File: src/rtl/elevator_ctrl_scan_if.sv
// Call/status bundle between floor-call logic and the elevator controller.
// The master drives calls and door hold; the slave reports car status.
interface elevator_ctrl_scan_if #(
  parameter int NUM_FLOORS = 51,
  parameter int FLOOR_W    = $clog2(NUM_FLOORS)
);
  logic                  req_valid;
  logic [FLOOR_W-1:0]    req_floor;
  logic                  door_hold;
  logic [FLOOR_W-1:0]    elevator_floor;
  logic                  moving;
  logic                  dir_up;
  logic                  door_open;
  logic [NUM_FLOORS-1:0] pending;
  logic                  req_err;

  modport master (
    output req_valid, req_floor, door_hold,
    input  elevator_floor, moving, dir_up,
    input  door_open, pending, req_err
  );

  modport slave (
    input  req_valid, req_floor, door_hold,
    output elevator_floor, moving, dir_up,
    output door_open, pending, req_err
  );
endinterface

File: src/rtl/elevator_ctrl_scan.sv
// SCAN-order elevator controller with a pending-call bitmap,
// per-floor travel time and a timed, holdable door phase.
module elevator_ctrl_scan #(
  parameter int NUM_FLOORS    = 51,
  parameter int FLOOR_W       = $clog2(NUM_FLOORS),
  parameter int TRAVEL_CYCLES = 4,
  parameter int DOOR_CYCLES   = 8
) (
  input  logic                 clk,
  input  logic                 reset,
  elevator_ctrl_scan_if.slave  bus
);

  localparam int TW = $clog2(TRAVEL_CYCLES + 1);
  localparam int DW = $clog2(DOOR_CYCLES + 1);

  typedef enum logic [1:0] {
    S_IDLE,
    S_MOVE,
    S_DOOR
  } state_e;

  state_e                state_q, state_d;
  logic [FLOOR_W-1:0]    floor_q, floor_d;
  logic                  dir_q, dir_d;
  logic [NUM_FLOORS-1:0] pend_q, pend_d;
  logic                  err_q;
  logic [TW-1:0]         tcnt_q, tcnt_d;
  logic [DW-1:0]         dcnt_q, dcnt_d;

  logic                  bad, same, setb;
  logic                  step, hit, ahead, behind;
  logic [FLOOR_W-1:0]    step_floor;
  logic [NUM_FLOORS-1:0] set_mask, step_hot;
  logic [NUM_FLOORS-1:0] above, below;

  assign bad  = bus.req_valid &&
                (int'(bus.req_floor) >= NUM_FLOORS);
  assign same = bus.req_valid && !bad &&
                (bus.req_floor == floor_q) &&
                (state_q != S_MOVE);
  assign setb = bus.req_valid && !bad && !same;

  assign step = (state_q == S_MOVE) &&
                (tcnt_q == TW'(TRAVEL_CYCLES - 1));
  assign step_floor = dir_q ? floor_q + FLOOR_W'(1)
                            : floor_q - FLOOR_W'(1);

  always_comb begin
    set_mask = '0;
    step_hot = '0;
    above    = '0;
    below    = '0;
    for (int i = 0; i < NUM_FLOORS; i++) begin
      set_mask[i] = setb && (bus.req_floor == FLOOR_W'(i));
      step_hot[i] = (step_floor == FLOOR_W'(i));
      above[i]    = pend_q[i] && (FLOOR_W'(i) > floor_q);
      below[i]    = pend_q[i] && (FLOOR_W'(i) < floor_q);
    end
  end

  assign hit    = step && |(pend_q & step_hot);
  assign ahead  = dir_q ? |above : |below;
  assign behind = dir_q ? |below : |above;

  // Arrival clear is applied after the new call so clear wins.
  assign pend_d = (pend_q | set_mask) &
                  ~(hit ? step_hot : '0);

  always_comb begin
    state_d = state_q;
    floor_d = floor_q;
    dir_d   = dir_q;
    tcnt_d  = tcnt_q;
    dcnt_d  = dcnt_q;
    unique case (state_q)
      S_IDLE: begin
        if (same) begin
          state_d = S_DOOR;
          dcnt_d  = '0;
        end else if (ahead) begin
          state_d = S_MOVE;
          tcnt_d  = '0;
        end else if (behind) begin
          state_d = S_MOVE;
          dir_d   = !dir_q;
          tcnt_d  = '0;
        end
      end
      S_MOVE: begin
        if (step) begin
          floor_d = step_floor;
          tcnt_d  = '0;
          if (hit) begin
            state_d = S_DOOR;
            dcnt_d  = '0;
          end
        end else begin
          tcnt_d = tcnt_q + TW'(1);
        end
      end
      S_DOOR: begin
        if (bus.door_hold || same) begin
          dcnt_d = '0;
        end else if (dcnt_q == DW'(DOOR_CYCLES - 1)) begin
          if (ahead) begin
            state_d = S_MOVE;
            tcnt_d  = '0;
          end else if (behind) begin
            state_d = S_MOVE;
            dir_d   = !dir_q;
            tcnt_d  = '0;
          end else begin
            state_d = S_IDLE;
          end
        end else begin
          dcnt_d = dcnt_q + DW'(1);
        end
      end
      default: state_d = S_IDLE;
    endcase
  end

  always_ff @(posedge clk or posedge reset) begin
    if (reset) begin
      state_q <= S_IDLE;
      floor_q <= '0;
      dir_q   <= 1'b1;
      pend_q  <= '0;
      err_q   <= 1'b0;
      tcnt_q  <= '0;
      dcnt_q  <= '0;
    end else begin
      state_q <= state_d;
      floor_q <= floor_d;
      dir_q   <= dir_d;
      pend_q  <= pend_d;
      err_q   <= bad;
      tcnt_q  <= tcnt_d;
      dcnt_q  <= dcnt_d;
    end
  end

  assign bus.elevator_floor = floor_q;
  assign bus.moving         = (state_q == S_MOVE);
  assign bus.dir_up         = dir_q;
  assign bus.door_open      = (state_q == S_DOOR);
  assign bus.pending        = pend_q;
  assign bus.req_err        = err_q;

endmodule

File: src/flat_wrapper.sv
// flat-port wrapper written by rule: the top's interface ports become plain ports
module elevator_ctrl_scan_flat 
#(
  parameter int NUM_FLOORS    = 51,
  parameter int FLOOR_W       = $clog2(NUM_FLOORS),
  parameter int TRAVEL_CYCLES = 4,
  parameter int DOOR_CYCLES   = 8
)
  (clk, reset, bus_req_valid, bus_req_floor, bus_door_hold, bus_elevator_floor, bus_moving, bus_dir_up, bus_door_open, bus_pending, bus_req_err);
  elevator_ctrl_scan_if #(.NUM_FLOORS(NUM_FLOORS), .FLOOR_W(FLOOR_W)) bus_i ();
  input  logic clk;
  input  logic reset;
  input wire logic [$bits(bus_i.req_valid)-1:0] bus_req_valid;
  input wire logic [$bits(bus_i.req_floor)-1:0] bus_req_floor;
  input wire logic [$bits(bus_i.door_hold)-1:0] bus_door_hold;
  output wire logic [$bits(bus_i.elevator_floor)-1:0] bus_elevator_floor;
  output wire logic [$bits(bus_i.moving)-1:0] bus_moving;
  output wire logic [$bits(bus_i.dir_up)-1:0] bus_dir_up;
  output wire logic [$bits(bus_i.door_open)-1:0] bus_door_open;
  output wire logic [$bits(bus_i.pending)-1:0] bus_pending;
  output wire logic [$bits(bus_i.req_err)-1:0] bus_req_err;
  assign bus_i.req_valid = bus_req_valid;
  assign bus_i.req_floor = bus_req_floor;
  assign bus_i.door_hold = bus_door_hold;
  assign bus_elevator_floor = bus_i.elevator_floor;
  assign bus_moving = bus_i.moving;
  assign bus_dir_up = bus_i.dir_up;
  assign bus_door_open = bus_i.door_open;
  assign bus_pending = bus_i.pending;
  assign bus_req_err = bus_i.req_err;
  elevator_ctrl_scan #(.NUM_FLOORS(NUM_FLOORS), .FLOOR_W(FLOOR_W), .TRAVEL_CYCLES(TRAVEL_CYCLES), .DOOR_CYCLES(DOOR_CYCLES)) u_core (.clk(clk), .reset(reset), .bus(bus_i));
endmodule
File: config.mk
export PLATFORM = ihp-sg13g2
export DESIGN_NAME = elevator_ctrl_scan_flat
export DESIGN_NICKNAME = d
export VERILOG_FILES = /design/src/rtl/elevator_ctrl_scan_if.sv /design/src/rtl/elevator_ctrl_scan.sv /design/src/flat_wrapper.sv
export SDC_FILE = /design/constraint.sdc
export NUM_CORES = 1
export LEC_CHECK = 0
export ABC_AREA = 1
export BUFFER_PORTS_ARGS = -buffer_cell sg13g2_buf_2
export CORE_ASPECT_RATIO = 2
export CORE_MARGIN = 20
export CORE_UTILIZATION = 60
export CTS_CLUSTER_DIAMETER = 80
export DETAILED_ROUTE_END_ITERATION = 8
export PLACE_DENSITY = 0.89
export SLEW_MARGIN = 20
export SYNTH_ARGS = -nofsm -noshare
export SYNTH_HDL_FRONTEND = slang
export SYNTH_SLANG_ARGS = --single-unit
File: constraint.sdc
create_clock -name clk -period 2.1 [get_ports clk]
set_input_delay 0.105 -clock clk [delete_from_list [all_inputs] [get_ports clk]]
set_output_delay 0.105 -clock clk [all_outputs]
set_load 0.01 [all_outputs]
File: ihp-sg13g2_excerpts/config.mk
# Excerpt of ihp-sg13g2/config.mk
# The design's config.mk overrides what is set with ?=.
export DONT_USE_CELLS += \
sg13g2_lgcp_1 \
sg13g2_sighold \
sg13g2_slgcp_1 \
sg13g2_dfrbp_2
export IO_PLACER_V ?= Metal2
export IO_PLACER_H ?= Metal3
export CORE_MARGIN ?= 17.5
export PLACE_DENSITY ?= 0.65
export MIN_ROUTING_LAYER    ?= Metal2
export MAX_ROUTING_LAYER    ?= Metal5
File: ihp-sg13g2_excerpts/tech.lef
# Excerpt of ihp-sg13g2/lef/sg13g2_tech.lef
LAYER Metal1
  TYPE ROUTING ;
  DIRECTION HORIZONTAL ;
  PITCH 0.42 ;
  WIDTH 0.16 ;
END Metal1
LAYER Metal2
  TYPE ROUTING ;
  DIRECTION VERTICAL ;
  PITCH 0.48 ;
  WIDTH 0.20 ;
END Metal2
LAYER Metal3
  TYPE ROUTING ;
  DIRECTION HORIZONTAL ;
  PITCH 0.42 ;
  WIDTH 0.20 ;
END Metal3
LAYER Metal4
  TYPE ROUTING ;
  DIRECTION VERTICAL ;
  PITCH 0.48 ;
  WIDTH 0.20 ;
END Metal4
LAYER Metal5
  TYPE ROUTING ;
  DIRECTION HORIZONTAL ;
  PITCH 0.42 ;
  WIDTH 0.20 ;
END Metal5
# Excerpt of ihp-sg13g2/lef/sg13g2_stdcell.lef
SITE CoreSite
  CLASS CORE ;
  SIZE 0.48 BY 3.78 ;
END CoreSite
File: ihp-sg13g2_excerpts/setRC.tcl
# Excerpt of ihp-sg13g2/setRC.tcl
# kohm/um and pF/um, for estimates until the routed wires are extracted.
set_layer_rc -layer Metal2 -resistance 2.53519E-03 -capacitance 1.69121E-04
set_layer_rc -layer Metal3 -resistance 1.54329E-03 -capacitance 1.82832E-04
set_layer_rc -layer Metal4 -resistance 6.31424E-04 -capacitance 1.66454E-04
set_layer_rc -layer Metal5 -resistance 6.84051E-04 -capacitance 8.57431E-05
set_wire_rc -signal -resistance 2.07259E-03 -capacitance 1.73072E-04
set_wire_rc -clock -resistance 2.48603E-03 -capacitance 1.44812E-04
File: ihp-sg13g2_excerpts/cells.lib
/* Excerpt of the cell library that the flow read, with its values unchanged. It holds, for a
   selection of cell families, the type with the most instances after synthesis of the first run. It
   also covers part of the worst setup path after layout of the first run. Delay tables are given
   for some arcs of that path. The other tables are samples, cut to their first index points.
   Everything else is left out. */
/* ihp-sg13g2/lib/sg13g2_stdcell_typ_1p20V_25C.lib */
library (sg13g2_stdcell_typ_1p20V_25C) {
  delay_model : table_lookup;
  capacitive_load_unit (1,pf);
  leakage_power_unit : "1pW";
  time_unit : "1ns";
  voltage_unit : "1V";
  nom_temperature : 25;
  nom_voltage : 1.2;
  operating_conditions (sg13g2_stdcell_typ_1p20V_25C) {
    process : 1;
    temperature : 25;
    voltage : 1.2;
  }
  power_lut_template (POWER_7x7ds1) {
    variable_1 : input_transition_time;
    variable_2 : total_output_net_capacitance;
  }
  lu_table_template (TIMING_DELAY_7x7ds1) {
    variable_1 : input_net_transition;
    variable_2 : total_output_net_capacitance;
  }
  cell (sg13g2_a21oi_1) {
    area : 9.072;
    cell_leakage_power : 114.477;
    pin (Y) {
      direction : "output";
      function : "!((A1*A2)+B1)";
    }
    pin (A1) {
      direction : "input";
      capacitance : 0.00301392;
    }
    pin (A2) {
      direction : "input";
      capacitance : 0.00304949;
    }
    pin (B1) {
      direction : "input";
      capacitance : 0.00287829;
    }
  }
  cell (sg13g2_buf_8) {
    area : 23.5872;
    pin (X) {
      direction : "output";
      function : "A";
      timing () {
        related_pin : "A";
        timing_sense : positive_unate;
        timing_type : combinational;
        cell_fall (TIMING_DELAY_7x7ds1) {
          index_1 ("0.0186, 0.0966, 0.174, 0.3294, 0.6408, 1.263, 2.5074");
          index_2 ("0.001, 0.1872, 0.312, 0.5184, 0.864, 1.44, 2.4");
          values ( \
            "0.0630408, 0.128584, 0.164302, 0.222447, 0.319423, 0.480942, 0.749679", \
            "0.100198, 0.166951, 0.202729, 0.260967, 0.357986, 0.519298, 0.787991", \
            "0.124937, 0.193854, 0.229647, 0.287936, 0.384826, 0.546217, 0.814808", \
            "0.160674, 0.234479, 0.270332, 0.328381, 0.425315, 0.58644, 0.855168", \
            "0.209615, 0.292884, 0.329405, 0.386781, 0.483137, 0.643491, 0.912004", \
            "0.270826, 0.368124, 0.405768, 0.465241, 0.5607, 0.720198, 0.98756", \
            "0.347584, 0.465706, 0.509064, 0.569767, 0.666411, 0.82741, 1.09411" \
          );
        }
      }
    }
    pin (A) {
      direction : "input";
      capacitance : 0.00856578;
    }
  }
  cell (sg13g2_nand2_1) {
    area : 7.2576;
    cell_leakage_power : 81.2456;
    pin (Y) {
      direction : "output";
      function : "!(A*B)";
    }
    pin (A) {
      direction : "input";
      capacitance : 0.00288593;
    }
    pin (B) {
      direction : "input";
      capacitance : 0.00297812;
    }
  }
  cell (sg13g2_nand2_2) {
    area : 10.8864;
    pin (Y) {
      direction : "output";
      function : "!(A*B)";
      timing () {
        related_pin : "A";
        timing_sense : negative_unate;
        timing_type : combinational;
        cell_rise (TIMING_DELAY_7x7ds1) {
          index_1 ("0.0186, 0.0966, 0.174, 0.3294, 0.6408, 1.263, 2.5074");
          index_2 ("0.001, 0.0468, 0.078, 0.1296, 0.216, 0.36, 0.6");
          values ( \
            "0.0204448, 0.0866931, 0.130066, 0.201709, 0.321519, 0.521535, 0.854174", \
            "0.0389719, 0.129352, 0.17423, 0.246253, 0.366263, 0.566894, 0.898911", \
            "0.0479238, 0.162963, 0.213153, 0.287989, 0.408361, 0.608127, 0.94122", \
            "0.0586559, 0.215349, 0.278572, 0.365618, 0.493871, 0.696396, 1.0294", \
            "0.0700427, 0.290943, 0.376267, 0.490198, 0.644725, 0.866484, 1.20814", \
            "0.0791267, 0.387389, 0.510154, 0.665455, 0.870482, 1.14542, 1.53377", \
            "0.0791996, 0.503868, 0.678895, 0.90381, 1.19155, 1.56492, 2.05927" \
          );
        }
      }
    }
    pin (A) {
      direction : "input";
      capacitance : 0.00559162;
    }
    pin (B) {
      direction : "input";
      capacitance : 0.00571313;
    }
  }
  cell (sg13g2_nor2_1) {
    area : 7.2576;
    cell_leakage_power : 82.9235;
    pin (Y) {
      direction : "output";
      function : "!(A+B)";
      internal_power () {
        related_pin : "B";
        rise_power (POWER_7x7ds1) {
          index_1 ("0.0186, 0.0966, 0.174");
          index_2 ("0.001, 0.0234, 0.039");
          values ( \
            "0.00214703, 0.00254861, 0.00255102", \
            "0.00206685, 0.00230515, 0.00233929", \
            "0.00221496, 0.00228389, 0.00230219" \
          );
        }
      }
    }
    pin (A) {
      direction : "input";
      capacitance : 0.00304068;
    }
    pin (B) {
      direction : "input";
      capacitance : 0.00291906;
    }
  }
  cell (sg13g2_nor2b_2) {
    area : 12.7008;
    pin (Y) {
      direction : "output";
      function : "!(A+!B_N)";
      timing () {
        related_pin : "A";
        timing_sense : negative_unate;
        timing_type : combinational;
        cell_rise (TIMING_DELAY_7x7ds1) {
          index_1 ("0.0186, 0.0966, 0.174, 0.3294, 0.6408, 1.263, 2.5074");
          index_2 ("0.001, 0.0468, 0.078, 0.1296, 0.216, 0.36, 0.6");
          values ( \
            "0.0307219, 0.166918, 0.257092, 0.405377, 0.653767, 1.06762, 1.75655", \
            "0.0513053, 0.202243, 0.292557, 0.441398, 0.690123, 1.10406, 1.79484", \
            "0.0617032, 0.235822, 0.327424, 0.476224, 0.724669, 1.13937, 1.82792", \
            "0.0761514, 0.293664, 0.394833, 0.548381, 0.797729, 1.21153, 1.90119", \
            "0.0947806, 0.380969, 0.505954, 0.681406, 0.944173, 1.36145, 2.05083", \
            "0.118572, 0.500238, 0.662401, 0.883606, 1.19224, 1.64553, 2.34493", \
            "0.148311, 0.654464, 0.874507, 1.16672, 1.56439, 2.11179, 2.89584" \
          );
        }
      }
    }
    pin (A) {
      direction : "input";
      capacitance : 0.00567165;
    }
    pin (B_N) {
      direction : "input";
      capacitance : 0.00268047;
    }
  }
}
# ---- After elaboration in Yosys (flattened, before gate mapping)
# Index checks and enable logic that the tools add are counted.
# Widths: inputs -> output; s select.
dict set report word_totals {
  reg_bits 68
  input_bits 10
  output_inout_bits 61
  wordCells 440
}
dict set report classes {
  n_addsub 4
  n_lt_le_gt_ge 102
  eq_ne 114
  mux 33
  bitwise 4
  reduce_logical 176
}
# op count
set op_table {}
lappend op_table {{$eq 6x6->1 const B} 38}
lappend op_table {{$eq 6x5->1 const B} 32}
lappend op_table {{$logic_and 1x1->1} 159}
lappend op_table {{$gt 6x6->1 const A} 19}
lappend op_table {{$lt 6x6->1 const A} 19}
lappend op_table {{$and 51x51->51} 2}
lappend op_table {{$reduce_or 51->1} 2}
lappend op_table {{$eq 6x4->1 const B} 16}
lappend op_table {{$gt 5x6->1 const A} 16}
lappend op_table {{$lt 5x6->1 const A} 16}
lappend op_table {{$mux 51} 1}
lappend op_table {{$not 51->51} 1}
lappend op_table {{$or 51x51->51} 1}
lappend op_table {{$reduce_or 50->1} 1}
lappend op_table {{$eq 6x3->1 const B} 8}
lappend op_table {{$gt 4x6->1 const A} 8}
lappend op_table {{$lt 4x6->1 const A} 8}
lappend op_table {{$eq 6x2->1 const B} 4}
lappend op_table {{$gt 3x6->1 const A} 4}
lappend op_table {{$lt 3x6->1 const A} 4}
lappend op_table {{$mux 4} 5}
lappend op_table {{$mux 3} 6}
lappend op_table {{$mux 2} 8}
lappend op_table {{$eq 6x1->1 const B} 2}
lappend op_table {{33 further kinds} 53}

# ---- Longest topological paths before layout
# Gate-level depths: netlist of the first run.
dict set report depth {
  depth_word 11
  mapped_depth 23
  ltp_nobuf 21
}

# ---- Worst setup path after synthesis of the first run
# OpenSTA, ideal clock, no wires.
dict set report synth_timing {
  path_kind {flip-flop to flip-flop}
  start {register u_core.floor_q[0] (netlist: u_core.bus.elevator_floor[0])}
  end {register u_core.pend_q[50] (netlist: u_core.bus.pending[50])}
  setup_time_ns 0.123
  arrival_ns 1.653
  t_required_ns 1.977
  setup_slack_ns 0.324
  path_stages_with_launch 22
  path_buffers 5
  period_less_slack_ns 1.776
  path_cell_list {dfrbpq_1 -> buf_8 -> nand2_1 -> buf_4 -> nor2b_2 -> nand3_1 -> nand2_1 -> nand2_1 -> nand2_2 -> nor2_2 -> buf_8 -> buf_8 -> nand3_1 -> nand2_1 -> nor2_1 -> nand3_1 -> nor2_1 -> nand2_2 -> nand2_2 -> buf_4 -> nor3_1 -> a21oi_1}
}
dict set report synth_via {
  elab_chain_cells 9
  word_cells_on_any_way 67
  classes_between {add/sub: 2; eq/ne: 51; mux: 2; bitwise: 4; reduce/logical: 8}
}
# element line_no
set synth_rtl {}
lappend synth_rtl {{start: declaration} elevator_ctrl_scan.sv:24} ;# logic [FLOOR_W-1:0] floor_q, floor_d;
lappend synth_rtl {{start signal: assignment} elevator_ctrl_scan.sv:135} ;# floor_q <= floor_d;
lappend synth_rtl {{$sub 6x1->6 / $add 6x1->6 (equally long branches)} {elevator_ctrl_scan.sv:47, elevator_ctrl_scan.sv:46}}
lappend synth_rtl {{$mux 6} elevator_ctrl_scan.sv:46} ;# assign step_floor = dir_q ? floor_q + FLOOR_W'(1)
lappend synth_rtl {{$eq 6x1->1 (tied with other cells)} elevator_ctrl_scan.sv:56} ;# step_hot[i] = (step_floor == FLOOR_W'(i));
lappend synth_rtl {{$and 51x51->51} elevator_ctrl_scan.sv:62} ;# assign hit = step && |(pend_q & step_hot);
lappend synth_rtl {{$reduce_or 51->1} elevator_ctrl_scan.sv:62}
lappend synth_rtl {{$logic_and 1x1->1} elevator_ctrl_scan.sv:62}
lappend synth_rtl {{$mux 51} elevator_ctrl_scan.sv:68} ;# ~(hit ? step_hot : '0);
lappend synth_rtl {{$not 51->51} elevator_ctrl_scan.sv:68}
lappend synth_rtl {{$and 51x51->51 (*)} elevator_ctrl_scan.sv:67} ;# assign pend_d = (pend_q | set_mask) &
lappend synth_rtl {{via u_core.pend_d[50]} elevator_ctrl_scan.sv:26} ;# logic [NUM_FLOORS-1:0] pend_q, pend_d;
lappend synth_rtl {{end signal: assignment} elevator_ctrl_scan.sv:137} ;# pend_q <= pend_d;
lappend synth_rtl {{end: declaration} elevator_ctrl_scan.sv:26}
# The timed path passes the listed nets; every way through them passes the cells marked *.
# A chain may end at the register's enable or synchronous reset.

# ---- Worst setup path after layout of the first run
dict set report layout_timing {
  start {register u_core.floor_q[1] (netlist: u_core.bus.elevator_floor[1])}
  end {register u_core.dcnt_q[1]}
}
dict set report layout_via {
  elab_chain_cells 8
  word_cells_on_any_way 67
  classes_between {add/sub: 2; eq/ne: 54; mux: 3; bitwise: 1; reduce/logical: 7}
}
# element line_no
set layout_rtl {}
lappend layout_rtl {{$sub 6x1->6 / $add 6x1->6 (equally long branches)} {elevator_ctrl_scan.sv:47, elevator_ctrl_scan.sv:46}}
lappend layout_rtl {{$mux 6} elevator_ctrl_scan.sv:46}
lappend layout_rtl {{$eq 6x1->1 (tied with other cells)} elevator_ctrl_scan.sv:56}
lappend layout_rtl {{$and 51x51->51} elevator_ctrl_scan.sv:62}
lappend layout_rtl {{$reduce_or 51->1} elevator_ctrl_scan.sv:62}
lappend layout_rtl {{$logic_and 1x1->1} elevator_ctrl_scan.sv:62}
lappend layout_rtl {{$ne 2x1->1 (no source line)} -}
lappend layout_rtl {{$reduce_and 5->1 (no source line)} -}
lappend layout_rtl {{end signal: assignment} elevator_ctrl_scan.sv:140} ;# dcnt_q <= dcnt_d;
lappend layout_rtl {{end: declaration} elevator_ctrl_scan.sv:29} ;# logic [DW-1:0] dcnt_q, dcnt_d;
# Several ways; a longest one is shown, not always the timed one.

# ---- Use of the excerpt's cells after synthesis of the first run
# cell count total_area_um2
set synth_cell_usage {}
lappend synth_cell_usage {nor2_1 144 1045.1}
lappend synth_cell_usage {nand2_1 116 841.9}
lappend synth_cell_usage {a21oi_1 80 725.8}
lappend synth_cell_usage {nand2_2 14 152.4}
lappend synth_cell_usage {nor2b_2 5 63.5}
lappend synth_cell_usage {buf_8 4 94.3}
lappend synth_cell_usage {{other types (22)} 435 6600.5}
lappend synth_cell_usage {{all cells} 798 9523.5}

# ---- Slew, load and delay along the final worst setup path of the first run
# Loads are pin plus wire capacitance. Wire resistance can move a delay away from a plain table lookup.
dict set report layout_launch {
  path_kind {flip-flop to flip-flop}
  launch_clk_at_ns 0.2997
}
# cell pins edges wire_delay_in_ns in_slew_ns fanout load_pF cell_delay_ns
set layout_arcs {}
lappend layout_arcs {dfrbpq_2 {CLK -> Q} {rise -> rise} 0.0000 0.0278 3 0.0300 0.2169}
lappend layout_arcs {nand2_2 {A -> Y} {rise -> fall} 0.0006 0.0719 3 0.0155 0.0783}
lappend layout_arcs {nor2b_2 {A -> Y} {fall -> rise} 0.0001 0.0638 3 0.0333 0.1441}
lappend layout_arcs {nand3_1 {B -> Y} {rise -> fall} 0.0010 0.1547 2 0.0124 0.1707}
lappend layout_arcs {nand3_1 {C -> Y} {fall -> rise} 0.0003 0.1336 2 0.0122 0.1133}
lappend layout_arcs {nand2_2 {A -> Y} {rise -> fall} 0.0001 0.0852 3 0.0253 0.1081}
lappend layout_arcs {nor2_2 {A -> Y} {fall -> rise} 0.0003 0.0934 5 0.0474 0.2054}
lappend layout_arcs {buf_8 {A -> X} {rise -> rise} 0.0013 0.2084 6 0.0344 0.1398}
lappend layout_arcs {nand3_1 {A -> Y} {rise -> fall} 0.0006 0.0381 1 0.0171 0.1500}
lappend layout_arcs {nand2_1 {B -> Y} {fall -> rise} 0.0004 0.1651 1 0.0083 0.0970}
lappend layout_arcs {nor2_1 {B -> Y} {rise -> fall} 0.0001 0.0711 1 0.0046 0.0472}
lappend layout_arcs {nand3_1 {C -> Y} {fall -> rise} 0.0000 0.0308 1 0.0082 0.0575}
lappend layout_arcs {nor2_2 {A -> Y} {rise -> fall} 0.0001 0.0531 1 0.0099 0.0483}
lappend layout_arcs {nand2_2 {A -> Y} {fall -> rise} 0.0002 0.0318 4 0.0190 0.0512}
lappend layout_arcs {nand2_2 {A -> Y} {rise -> fall} 0.0002 0.0512 4 0.0326 0.1116}
lappend layout_arcs {buf_8 {A -> X} {fall -> fall} 0.0007 0.1332 8 0.0401 0.1258}
lappend layout_arcs {nand2_2 {A -> Y} {fall -> rise} 0.0010 0.0335 2 0.0113 0.0398}
lappend layout_arcs {nand2_2 {A -> Y} {rise -> fall} 0.0001 0.0458 5 0.0385 0.1227}
lappend layout_arcs {nand2_2 {A -> Y} {fall -> rise} 0.0010 0.1340 1 0.0084 0.0597}
lappend layout_arcs {nand2_2 {A -> Y} {rise -> fall} 0.0001 0.0469 1 0.0023 0.0384}
dict set report layout_path_end {
  arrival_ns 2.4338
  t_required_ns 2.2820
  setup_slack_ns -0.1518
}

==> metrics.json, run 1 <==
{
  "grt_start_max_net_pins": {"value": 17},
  "fanout_violations": {"value": 1},
  "insertion_delay": {"value": 0.30, "unit": "ns"},
  "drt_first_pass_iters": {"value": 7},
  "worstPathRequired": {"value": 2.28, "unit": "ns"},
  "fin_worst_hold_slack": {"value": 0.125, "unit": "ns"},
  "post_drt_via_cell_ratio": {"value": 7.72},
  "timing.slew.headroom": {"value": 0.818},
  "worst_pin_slew": {"value": 0.456, "unit": "ns"},
  "drv_cap": {"value": 0},
  "nNetsFinal": {"value": 1019},
  "place.gp.congestion": {"value": 0.655},
  "floorplan.io_pins": {"value": 71},
  "setup_slack": {"value": -0.152, "unit": "ns"},
  "synth_largest_area_cell": {"value": "dfrbpq_1"},
  "die_height": {"value": 218, "unit": "µm"},
  "wl": {"value": 35800, "unit": "µm"},
  "worst_setup_path_endpoint": {"value": "u_core.dcnt_q[1]"},
  "mappedNetlistNets": {"value": 808},
  "summed_area_of_non_filler_cells_in_the_final_layout": {"value": 0.0124, "unit": "mm²"},
  "grtUsageTotal": {"value": 0.155},
  "chipWidth": {"value": 129, "unit": "µm"},
  "netlist_area": {"value": 0.00952, "unit": "mm²"},
  "ys_seq_elements": {"value": 68},
  "cts.clk_slew.worst_paths": {"value": 0.03, "unit": "ns"},
  "fin_cells": {"value": 1019},
  "clockRootBuffer": {"value": "buf_8"},
  "vdd_drop_max": {"value": 0.00694, "unit": "V"},
  "nWellTaps": {"value": 0},
  "area_share_of_the_largest_cell_type_after_synthesis": {"value": 0.350},
  "proportion_of_layout_cells_with_a_drive_suffix_above_1": {"value": 0.244},
  "worst-endpoint-arrival": {"value": 2.43, "unit": "ns"},
  "number_of_diodes": {"value": 0},
  "cts-root-to-sink-buffers": {"value": 2},
  "grt_antenna_before_repair": {"value": 0},
  "synth_top_flop_cell": {"value": "dfrbpq_1"},
  "hold_class": {"value": "in2reg"},
  "report.final.setup_viol": {"value": 54},
  "cts_max_level": {"value": 4},
  "cts_tree": {"value": "built"},
  "endpoint_kind": {"value": "flop"},
  "synth_cell_type_count": {"value": 28},
  "hold_viol_final": {"value": 0},
  "filler_cell_count": {"value": 557},
  "detail_route.drc_violations": {"value": 0},
  "post-synth-top-count-cell": {"value": "nor2_1"},
  "timing.fmax": {"value": 0.444, "unit": "GHz"},
  "place.port_buffers": {"value": 70},
  "power.leakage": {"value": 298, "unit": "nW"},
  "reg2reg_depth": {"value": 19},
  "ff2ff_setup_slack": {"value": -0.15, "unit": "ns"},
  "post-route-period-util": {"value": 1.07},
  "dp_hpwl": {"value": 24600, "unit": "µm"},
  "r2r-end": {"value": "u_core.dcnt_q[1]"},
  "dpl-instance-area": {"value": 0.0107, "unit": "mm²"},
  "tns": {"value": -4.22, "unit": "ns"},
  "routed-via-count": {"value": 7866},
  "startpoint_to_endpoint_class_of_the_critical_path": {"value": "reg2reg"},
  "numClockSinks": {"value": 68},
  "gr_ovfl_total": {"value": 0},
  "clock-skew-final": {"value": 0.00994, "unit": "ns"},
  "cp-startpoint": {"value": "u_core.bus.elevator_floor[1]"},
  "powerDensity": {"value": 669, "unit": "mW/mm²"},
  "rsz0062_at_grt": {"value": "yes"},
  "synth_area_per_cell": {"value": 11.9, "unit": "µm²"},
  "synth.yosys.seq_area_share": {"value": 0.350},
  "minimum_clock_period": {"value": 2.25, "unit": "ns"},
  "die_area": {"value": 0.0282, "unit": "mm²"},
  "cts_buffers": {"value": 17},
  "rr_startpoint": {"value": "u_core.bus.elevator_floor[1]"},
  "report.final.slew_viol_count": {"value": 0},
  "route.detailed.wl_per_inst": {"value": 35.2, "unit": "µm"},
  "result_of_the_run": {"value": "complete, but fails checks"},
  "rows": {"value": 46},
  "floorplan.initialDensity": {"value": 0.617},
  "placed_cells": {"value": 937},
  "synthToLayoutAreaGrowth": {"value": 30.3, "unit": "%"},
  "netlist_top_cells_area": {"value": "dfrbpq_1, nor2_1, nand2_1"},
  "drt.antenna.violating_nets": {"value": 0},
  "cp_max_fo": {"value": 8},
  "worst_setup_path_start_kind": {"value": "flop"},
  "failed_checks": {"value": "fanout limit, setup timing"},
  "yosysWarnings": {"value": 1},
  "synthCells": {"value": 798},
  "grt_pass1_wl": {"value": 46500, "unit": "µm"},
  "number_of_drc_markers_in_iteration_0": {"value": 1259},
  "core_region_area": {"value": 0.0154, "unit": "mm²"},
  "first_global_vias": {"value": 6359},
  "synth.cells.most_frequent": {"value": "nor2_1, nand2_1, a21oi_1, inv_1, dfrbpq_1"}
}
## logic make-up after synthesis
kind of cell / Yosys count / share of synthesized area
and+or+nand+nor: 482 / 0.426
AOI/OAI and AO/OA: 132 / 0.132
buffers and inverters: 111 / 0.0844
DFF: 68 / 0.350
xor gates and xnor gates: 5 / 0.00762
## final cells by class
type | count | area (µm²) | area share
clock buffer | 17 | 749 | 0.0604
clock inverter | 12 | 65.3 | 0.00527
inverter | 80 | 457 | 0.0369
multi-input combinational | 619 | 5710 | 0.461
sequential | 68 | 3340 | 0.270
timing repair buffer | 223 | 2080 | 0.167
## routing by layer
metal,routed length [µm],track usage
Metal2,14300,0.390
Metal3,11500,0.185
Metal4,9410,0.0728
Metal5,671,0
## flip-flops by register name, indices dropped and copies added (netlist names)
register,flops
u_core.bus.elevator_floor,6
u_core.state_q,2
u_core.tcnt_q,3
u_core.bus.dir_up,1
u_core.bus.pending,51
u_core.bus.req_err,1
u_core.dcnt_q,4
## metrics by stage
| step | setup slack (ns) | power (W) | util |
|---|---|---|---|
| floorplan | 0.324 | 0.00439 | - |
| global placement | 0.00499 | 0.00553 | 0.690 |
| detailed placement | -0.0886 | 0.00561 | 0.690 |
| CTS | 0.00225 | 0.00743 | 0.753 |
| global route | -0.286 | 0.00854 | 0.803 |
| finish | -0.152 | 0.00829 | 0.803 |
## where the power goes
group / internal [W] / switching [W] / total (W)
Combinational: 0.00151 / 0.00267 / 0.00417
Clock: 0.00116 / 0.000509 / 0.00167
Sequential: 0.00216 / 0.000295 / 0.00245
Total: 0.00482 / 0.00347 / 0.00829
## worst max-delay path, stage by stage (launching register included)
cell and delay, ns:
dfrbpq_2 0.22, nand2_2 0.08, nor2b_2 0.14, nand3_1 0.17
nand3_1 0.11, nand2_2 0.11, nor2_2 0.21, buf_8 0.14
nand3_1 0.15, nand2_1 0.10, nor2_1 0.05, nand3_1 0.06
nor2_2 0.05, nand2_2 0.05, nand2_2 0.11, buf_8 0.13
nand2_2 0.04, nand2_2 0.12, nand2_2 0.06, nand2_2 0.04
## layout by cell type (no fill, tap or decap), types with 2 or more instances in the layout
cell type,Yosys,final
a22oi_1,7,7
nand2b_1,13,12
buf_8,4,16
inv_1,75,84
buf_16,0,16
nor2_2,15,35
nor2b_2,5,5
nor2b_1,37,37
nor2_1,144,124
buf_1,10,110
nor3_2,0,5
inv_4,0,2
inv_2,5,6
buf_2,10,92
o21ai_1,36,36
a21o_1,2,2
nor4_1,10,4
nand3_1,58,58
nand4_1,37,37
a221oi_1,6,6
nand2_1,116,82
a21oi_1,80,76
dfrbpq_1,68,61
dfrbpq_2,0,7
nor3_1,30,25
a21oi_2,1,5
nand2_2,14,48
and2_1,2,2
xnor2_1,4,4
buf_4,7,5
nor4_2,0,6
## timing repair
action                                 in CTS  in global routing
cloned                                      0                  0
gates resized for setup                    11                107
endpoints found under the hold margin       1                  0
pin swaps                                   7                 43
setup endpoints to repair                  39                 60
setup buffers                               8                 45
hold buffers                                1                  0
## how the worst min path moves through the flow
stage                           startpoint                      to  slack, ns  cells after the start
after floorplan              bus_req_valid      u_core.bus.req_err       0.20                      2
after global routing                 reset  u_core.bus.pending[34]       0.14                      2
after detailed placement  u_core.tcnt_q[2]        u_core.tcnt_q[2]       0.28                      2
final                     bus_req_floor[4]      u_core.bus.req_err       0.12                      5
after global placement    u_core.tcnt_q[2]        u_core.tcnt_q[2]       0.26                      2
after CTS                 bus_req_floor[5]      u_core.bus.req_err       0.09                      5
No activity file was read; power rests on OpenSTA's default activity.
==> inputs of run 2 (changes only) <==
- CORE_UTILIZATION: 60 -> 29
- PLACE_DENSITY: 0.89 -> 0.51
==> metrics.json, run 2 (synthesized netlist as in run 1, its figures left out) <==
{
  "result_of_the_run": {"value": "complete, but fails checks"},
  "failed_checks": {"value": "fanout limit"},
  "drv_cap": {"value": 0, "change": "unchanged"},
  "power.switching_fraction": {"value": 0.392, "change": "-0.0265"},
  "numClockSinks": {"value": 68, "change": "unchanged"},
  "worst-endpoint-arrival": {"value": 2.24, "unit": "ns", "change": "-0.19 ns"},
  "seq_power_share": {"value": 0.284, "change": "-0.012"},
  "number_of_drc_markers_in_iteration_0": {"value": 663, "change": "-47%"},
  "chipWidth": {"value": 168, "unit": "µm", "change": "+30%"},
  "cts_tree": {"value": "built"},
  "endpoint_kind": {"value": "flop"},
  "number_of_diodes": {"value": 0, "change": "unchanged"},
  "comb_power_share": {"value": 0.526, "change": "+0.023"},
  "post_drt_via_cell_ratio": {"value": 6.46, "change": "-16%"},
  "power.leakage": {"value": 1260, "unit": "nW", "change": "+320%"},
  "grt_start_max_net_pins": {"value": 17, "change": "unchanged"},
  "drt.antenna.violating_nets": {"value": 0, "change": "unchanged"},
  "dpl-instance-area": {"value": 0.0115, "unit": "mm²", "change": "+7.9%"},
  "minimum_clock_period": {"value": 2.06, "unit": "ns", "change": "-0.196 ns"},
  "worst_pin_slew": {"value": 0.503, "unit": "ns", "change": "+0.0469 ns"},
  "place.gp.congestion": {"value": 0.551, "change": "-16%"},
  "floorplan.io_pins": {"value": 71, "change": "unchanged"},
  "tns": {"value": 0, "unit": "ns", "change": "+4.22 ns"},
  "die_height": {"value": 296, "unit": "µm", "change": "+36%"},
  "place.port_buffers": {"value": 70, "change": "unchanged"},
  "startpoint_to_endpoint_class_of_the_critical_path": {"value": "reg2reg"},
  "detail_route.drc_violations": {"value": 0, "change": "unchanged"},
  "hold_viol_final": {"value": 0, "change": "unchanged"},
  "grtUsageTotal": {"value": 0.0982, "change": "-0.0571"},
  "largest_register_ffs": {"value": 51, "change": "unchanged"},
  "grt_antenna_before_repair": {"value": 0, "change": "unchanged"},
  "die_area": {"value": 0.0498, "unit": "mm²", "change": "+77%"},
  "power_internal": {"value": 0.00530, "unit": "W", "change": "+10%"},
  "gr_ovfl_total": {"value": 0, "change": "unchanged"},
  "worst_setup_path_start_kind": {"value": "flop"},
  "dp_hpwl": {"value": 30200, "unit": "µm", "change": "+23%"},
  "fanout_violations": {"value": 1, "change": "unchanged"},
  "layout_commonest_cell": {"value": "buf_1"},
  "proportion_of_layout_cells_with_a_drive_suffix_above_1": {"value": 0.251, "change": "+0.00678"},
  "timing.fmax": {"value": 0.486, "unit": "GHz", "change": "+9.5%"},
  "cts_buffers": {"value": 17, "change": "unchanged"},
  "mostFrequentLayoutCells": {"value": "buf_1, nor2_1, buf_2"},
  "clock-skew-final": {"value": 0.00983, "unit": "ns", "change": "-0.000107 ns"},
  "timing.slew.headroom": {"value": 0.800, "change": "-0.0187"},
  "report.final.setup_viol": {"value": 0, "change": "-100%"},
  "rows": {"value": 67, "change": "+46%"},
  "nNetsFinal": {"value": 1099, "change": "+7.9%"},
  "nWellTaps": {"value": 0, "change": "unchanged"},
  "insertion_delay": {"value": 0.30, "unit": "ns", "change": "about the same"},
  "net_switching_power_figure": {"value": 0.00342, "unit": "W", "change": "-1.5%"},
  "cts_max_level": {"value": 4, "change": "unchanged"},
  "routed-via-count": {"value": 7096, "change": "-9.8%"},
  "post-route-period-util": {"value": 0.979, "change": "-0.0933"},
  "rsz0062_at_grt": {"value": "yes"},
  "worstPathRequired": {"value": 2.28, "unit": "ns", "change": "about the same"},
  "report.final.slew_viol_count": {"value": 0, "change": "unchanged"},
  "cts.clk_slew.worst_paths": {"value": 0.03, "unit": "ns", "change": "about the same"},
  "drt_first_pass_iters": {"value": 6, "change": "-1"},
  "clockRootBuffer": {"value": "buf_8"},
  "synthToLayoutAreaGrowth": {"value": 38.0, "unit": "%"},
  "fin_cells": {"value": 1099, "change": "+7.9%"},
  "wl": {"value": 36700, "unit": "µm", "change": "+2.3%"},
  "floorplan.initialDensity": {"value": 0.295, "change": "-0.322"},
  "powerDensity": {"value": 664, "unit": "mW/mm²", "change": "-0.70%"},
  "vdd_drop_max": {"value": 0.0134, "unit": "V", "change": "+93%"},
  "core_region_area": {"value": 0.0323, "unit": "mm²", "change": "+110%"},
  "cp_max_fo": {"value": 7, "change": "-1"},
  "cts-root-to-sink-buffers": {"value": 2, "change": "unchanged"},
  "hold_class": {"value": "in2reg"},
  "ff2ff_setup_slack": {"value": 0.04, "unit": "ns", "change": "+0.20 ns"},
  "first_global_vias": {"value": 6444, "change": "+1.3%"},
  "summed_area_of_non_filler_cells_in_the_final_layout": {"value": 0.0131, "unit": "mm²", "change": "+5.9%"},
  "power.clock.fraction": {"value": 0.190, "change": "-0.011"},
  "route.detailed.wl_per_inst": {"value": 33.4, "unit": "µm", "change": "-5.1%"},
  "grt_pass1_wl": {"value": 51400, "unit": "µm", "change": "+11%"},
  "placed_cells": {"value": 1024, "change": "+9.3%"}
}
[run 2: power groups by stage]
stage / clock network [W] / logic [W] / registers (W)
after floorplan: 0 / 0.00203 / 0.00236
after global placement: 0 / 0.00393 / 0.00248
after detailed placement: 0 / 0.00390 / 0.00248
after CTS: 0.00169 / 0.00400 / 0.00248
after global routing: 0.00175 / 0.00491 / 0.00252
final: 0.00166 / 0.00459 / 0.00247
[run 2: final cells by class]
class                   count  area, µm²
clock buffers              17        749
clock inverters            12       65.3
fillers                  2170      19200
inverters                  80        450
multi-input cells         619       5680
flip-flops and latches     68       3340
repair buffers            303       2850
[run 2: metrics by stage]
step | worst slack, ns | hold slack, ns | total power [W] | util
2_1_floorplan | 0.324 | 0.201 | 0.00439 | -
3_3_place_gp | -0.163 | 0.275 | 0.00642 | 0.356
3_5_place_dp | -0.168 | 0.279 | 0.00638 | 0.356
4_1_cts | 0.0126 | 0.0594 | 0.00816 | 0.385
5_1_grt | -0.125 | 0.0826 | 0.00917 | 0.406
6_report | 0.0441 | 0.108 | 0.00872 | 0.406
[run 2: metal layers]
| layer | global-route usage | vias up | routed length, µm |
|---|---|---|---|
| Metal5 | 0 | - | 37 |
| Metal4 | 0.0265 | 15 | 5720 |
| Metal3 | 0.119 | 519 | 12900 |
| Metal2 | 0.269 | 3249 | 18000 |
| Metal1 | - | 3313 | - |
[run 2: path summary, 6_finish.rpt]
check,from,end,cells past startpoint
min reg2reg,u_core.tcnt_q[2],u_core.tcnt_q[2],2
max in group asynchronous,reset,u_core.tcnt_q[2],4
min in group asynchronous,reset,u_core.bus.pending[29],2
max reg2reg,u_core.bus.elevator_floor[0],u_core.dcnt_q[3],23
max,u_core.bus.elevator_floor[0],u_core.dcnt_q[3],23
min,bus_req_floor[5],u_core.bus.req_err,5
[run 2: critical path, stage by stage, from the launching register on]
cell and delay [ns]:
dfrbpq_2 0.21, nand2_2 0.08, nor2b_2 0.09, inv_2 0.06
nand2_2 0.06, xnor2_1 0.16, buf_1 0.12, nand2_2 0.10
buf_1 0.10, nor2_2 0.11, nand2_2 0.08, nor2_1 0.06
nor2_1 0.04, nand2_1 0.04, nor2_1 0.04, nand2_1 0.04
nor2_2 0.04, nand2_2 0.05, nand2_2 0.08, buf_8 0.12
nand2_2 0.04, nand2_2 0.11, nand2_1 0.06, nand2_1 0.04
[run 2: repair_timing]
item | 4_1_cts | 5_1_grt
pin swaps | 9 | 45
endpoints found under the hold margin | 1 | 0
hold buffers | 1 | 0
setup endpoints to repair | 60 | 60
setup buffers | 12 | 34
resized for setup | 12 | 87
==> inputs of run 3 (changes only) <==
- CELL_PAD_IN_SITES_DETAIL_PLACEMENT: unset -> 0
- CELL_PAD_IN_SITES_GLOBAL_PLACEMENT: unset -> 1
- PLACE_DENSITY: 0.51 -> 0.63
==> metrics.json, run 3 (synthesized netlist as in run 1, its figures left out) <==
{
  "result_of_the_run": {"value": "finished clean"},
  "cts_max_level": {"value": 4, "change": "unchanged"},
  "report.final.slew_viol_count": {"value": 0, "change": "unchanged"},
  "routed-via-count": {"value": 6887, "change": "-2.9%"},
  "floorplan.io_pins": {"value": 71, "change": "unchanged"},
  "place.port_buffers": {"value": 70, "change": "unchanged"},
  "cts_buffers": {"value": 25, "change": "+8"},
  "filler_cell_count": {"value": 2207, "change": "+1.7%"},
  "post-route-period-util": {"value": 0.988, "change": "+0.00859"},
  "seq_power_share": {"value": 0.287, "change": "+0.003"},
  "drv_cap": {"value": 0, "change": "unchanged"},
  "nWellTaps": {"value": 0, "change": "unchanged"},
  "route.detailed.wl_per_inst": {"value": 34.0, "unit": "µm", "change": "+2.0%"},
  "gr_ovfl_total": {"value": 0, "change": "unchanged"},
  "worst_path_bufs_invs": {"value": 8, "change": "+4"},
  "net_switching_power_figure": {"value": 0.00340, "unit": "W", "change": "-0.56%"},
  "chipWidth": {"value": 168, "unit": "µm", "change": "unchanged"},
  "rows": {"value": 67, "change": "unchanged"},
  "floorplan.initialDensity": {"value": 0.295, "change": "unchanged"},
  "report.final.setup_viol": {"value": 0, "change": "unchanged"},
  "seq_area": {"value": 0.00334, "unit": "mm²", "change": "unchanged"},
  "vdd_drop_max": {"value": 0.0252, "unit": "V", "change": "+88%"},
  "cts_tree": {"value": "built"},
  "powerDensity": {"value": 663, "unit": "mW/mm²", "change": "-0.20%"},
  "worst_path_most_repeated_cell": {"value": "nand2_2"},
  "layout_commonest_cell": {"value": "buf_1"},
  "nNetsFinal": {"value": 1086, "change": "-1.2%"},
  "die_area": {"value": 0.0498, "unit": "mm²", "change": "unchanged"},
  "fanout_violations": {"value": 0, "change": "-1"},
  "place.gp.congestion": {"value": 0.522, "change": "-5.4%"},
  "mostFrequentLayoutCells": {"value": "buf_1, nor2_1, buf_2"},
  "core_region_area": {"value": 0.0323, "unit": "mm²", "change": "unchanged"},
  "drt_first_pass_iters": {"value": 5, "change": "-1"},
  "power_internal": {"value": 0.00518, "unit": "W", "change": "-2.4%"},
  "dp_hpwl": {"value": 30300, "unit": "µm", "change": "+0.23%"},
  "grtUsageTotal": {"value": 0.0969, "change": "-0.00134"},
  "number_of_drc_markers_in_iteration_0": {"value": 615, "change": "-7.2%"},
  "proportion_of_layout_cells_with_a_drive_suffix_above_1": {"value": 0.262, "change": "+0.0105"},
  "comb_power_share": {"value": 0.520, "change": "-0.006"},
  "final_util": {"value": 0.400, "change": "-0.00595"},
  "drt.antenna.violating_nets": {"value": 0, "change": "unchanged"},
  "multi_input_area": {"value": 0.00564, "unit": "mm²", "change": "-0.67%"},
  "worst_pin_slew": {"value": 0.472, "unit": "ns", "change": "-0.0302 ns"},
  "hold_viol_final": {"value": 0, "change": "unchanged"},
  "hold_class": {"value": "in2reg"},
  "overall_power_after_layout": {"value": 0.00858, "unit": "W", "change": "-1.7%"},
  "grt_pass1_wl": {"value": 51200, "unit": "µm", "change": "-0.29%"},
  "clock-skew-final": {"value": 0.00552, "unit": "ns", "change": "-0.00430 ns"},
  "max_stage_delay": {"value": 0.20, "unit": "ns", "change": "about the same"},
  "clockRootBuffer": {"value": "buf_8"},
  "timing.fmax": {"value": 0.482, "unit": "GHz", "change": "-0.87%"},
  "cts-root-to-sink-buffers": {"value": 3, "change": "+1"},
  "cts.clk_slew.worst_paths": {"value": 0.03, "unit": "ns", "change": "about the same"},
  "crit_chain": {"value": "nor2_2 > nand2_2 > inv_2 > nand2_1 > nand2_1 > nand2_2 > nand2_2 > nor2_2 > buf_8 > buf_1 > buf_1 > buf_1 > nand3_1 > nand3_1 > nor2_1 > nand2_2 > nor2_2 > nand2_2 > nand2_2 > buf_4 > buf_8 > buf_4 > nor2_1 > nor2_1"},
  "number_of_diodes": {"value": 0, "change": "unchanged"},
  "dpl-instance-area": {"value": 0.0114, "unit": "mm²", "change": "-1.2%"},
  "path_delay_family": {"value": "simple AND/OR/NAND/NOR gates"},
  "wl": {"value": 36700, "unit": "µm", "change": "about the same"},
  "summed_area_of_non_filler_cells_in_the_final_layout": {"value": 0.0129, "unit": "mm²", "change": "-1.5%"},
  "timing.slew.headroom": {"value": 0.812, "change": "+0.0120"},
  "power.leakage": {"value": 1260, "unit": "nW", "change": "+0.47%"},
  "first_global_vias": {"value": 6390, "change": "-0.84%"},
  "synthToLayoutAreaGrowth": {"value": 36.0, "unit": "%"},
  "numClockSinks": {"value": 68, "change": "unchanged"},
  "worstPathRequired": {"value": 2.26, "unit": "ns", "change": "-0.02 ns"},
  "fin_worst_hold_slack": {"value": 0.130, "unit": "ns", "change": "+0.0216 ns"},
  "minimum_clock_period": {"value": 2.07, "unit": "ns", "change": "+0.0180 ns"},
  "largest_register_ffs": {"value": 51, "change": "unchanged"},
  "endpoint_kind": {"value": "flop"},
  "cp_max_fo": {"value": 8, "change": "+1"},
  "power.switching_fraction": {"value": 0.396, "change": "+0.00441"},
  "die_height": {"value": 296, "unit": "µm", "change": "unchanged"},
  "grt_start_max_net_pins": {"value": 9, "change": "-8"},
  "crit_path_top_delay_cell": {"value": "dfrbpq_2"},
  "detail_route.drc_violations": {"value": 0, "change": "unchanged"},
  "post_drt_via_cell_ratio": {"value": 6.39, "change": "-1.1%"},
  "placed_cells": {"value": 1008, "change": "-1.6%"},
  "worst_setup_path_start_kind": {"value": "flop"},
  "fin_cells": {"value": 1078, "change": "-1.9%"},
  "insertion_delay": {"value": 0.28, "unit": "ns", "change": "-0.02 ns"},
  "power.clock.fraction": {"value": 0.193, "change": "+0.003"},
  "worst-endpoint-arrival": {"value": 2.23, "unit": "ns", "change": "about the same"},
  "grt_antenna_before_repair": {"value": 0, "change": "unchanged"},
  "rsz0062_at_grt": {"value": "yes"},
  "startpoint_to_endpoint_class_of_the_critical_path": {"value": "reg2reg"}
}
-- run 3: cell types whose count changed in the layout (fill, tap and decap cells not counted), sizes merged --
| cell | before | now |
|---|---|---|
| inv | 92 | 84 |
| buf | 319 | 306 |
-- run 3: repair_timing --
| action | in CTS | in global routing |
|---|---|---|
| setup endpoints to repair | 43 | 61 |
| pin swaps | 3 | 38 |
| cloned | 0 | 0 |
| setup buffers | 4 | 38 |
| endpoints found under the hold margin | 1 | 0 |
| resized for setup | 7 | 100 |
| hold buffers | 1 | 0 |
-- run 3: per-stage QoR --
stage	setup TNS, ns	setup slack, ns
2_1_floorplan	0	0.324
3_3_place_gp	-0.647	-0.126
3_5_place_dp	-1.13	-0.113
4_1_cts	0	0.00223
5_1_grt	-1.20	-0.109
6_report	0	0.0260
-- run 3: final cells by class --
type                    count  share of cell area
multi-input cells         619               0.436
flip-flops and latches     68               0.258
repair buffers            282               0.210
clock buffers              25              0.0590
inverters                  80              0.0352
clock inverters             4             0.00168
-- run 3: metal layers --
metal   track usage  routed length, µm  up-vias  share of wire
Metal1            -                  -     3266              -
Metal2        0.270              19300     3185           0.53
Metal3        0.114              12500      420           0.34
Metal4       0.0248               4890       16           0.13
Metal5            0                 26        -        0.00071
-- run 3: path summary, 6_finish.rpt --
path,startpoint,end,slack [ns],depth (start not counted)
max,u_core.bus.elevator_floor[1],u_core.bus.pending[1],0.03,24
min,bus_req_floor[5],u_core.bus.req_err,0.13,5
max reg2reg,u_core.bus.elevator_floor[1],u_core.bus.pending[1],0.03,24
min reg2reg,u_core.tcnt_q[2],u_core.tcnt_q[2],0.28,2
max in group asynchronous,reset,u_core.bus.pending[32],1.36,4
min in group asynchronous,reset,u_core.bus.pending[40],0.15,2
-- run 3: tightest hold or removal path: cells and delay by family --
family                 cells  cell delay [ns]
buffers and inverters      3             0.17
and+or+nand+nor            2             0.10
-- run 3: power groups by stage --
stage | Sequential [W] | Clock, W | Combinational [W]
detailed placement | 0.00246 | 0 | 0.00381
global route | 0.00250 | 0.00172 | 0.00477
CTS | 0.00245 | 0.00165 | 0.00387
finish | 0.00246 | 0.00165 | 0.00446
global placement | 0.00246 | 0 | 0.00384
floorplan | 0.00236 | 0 | 0.00203
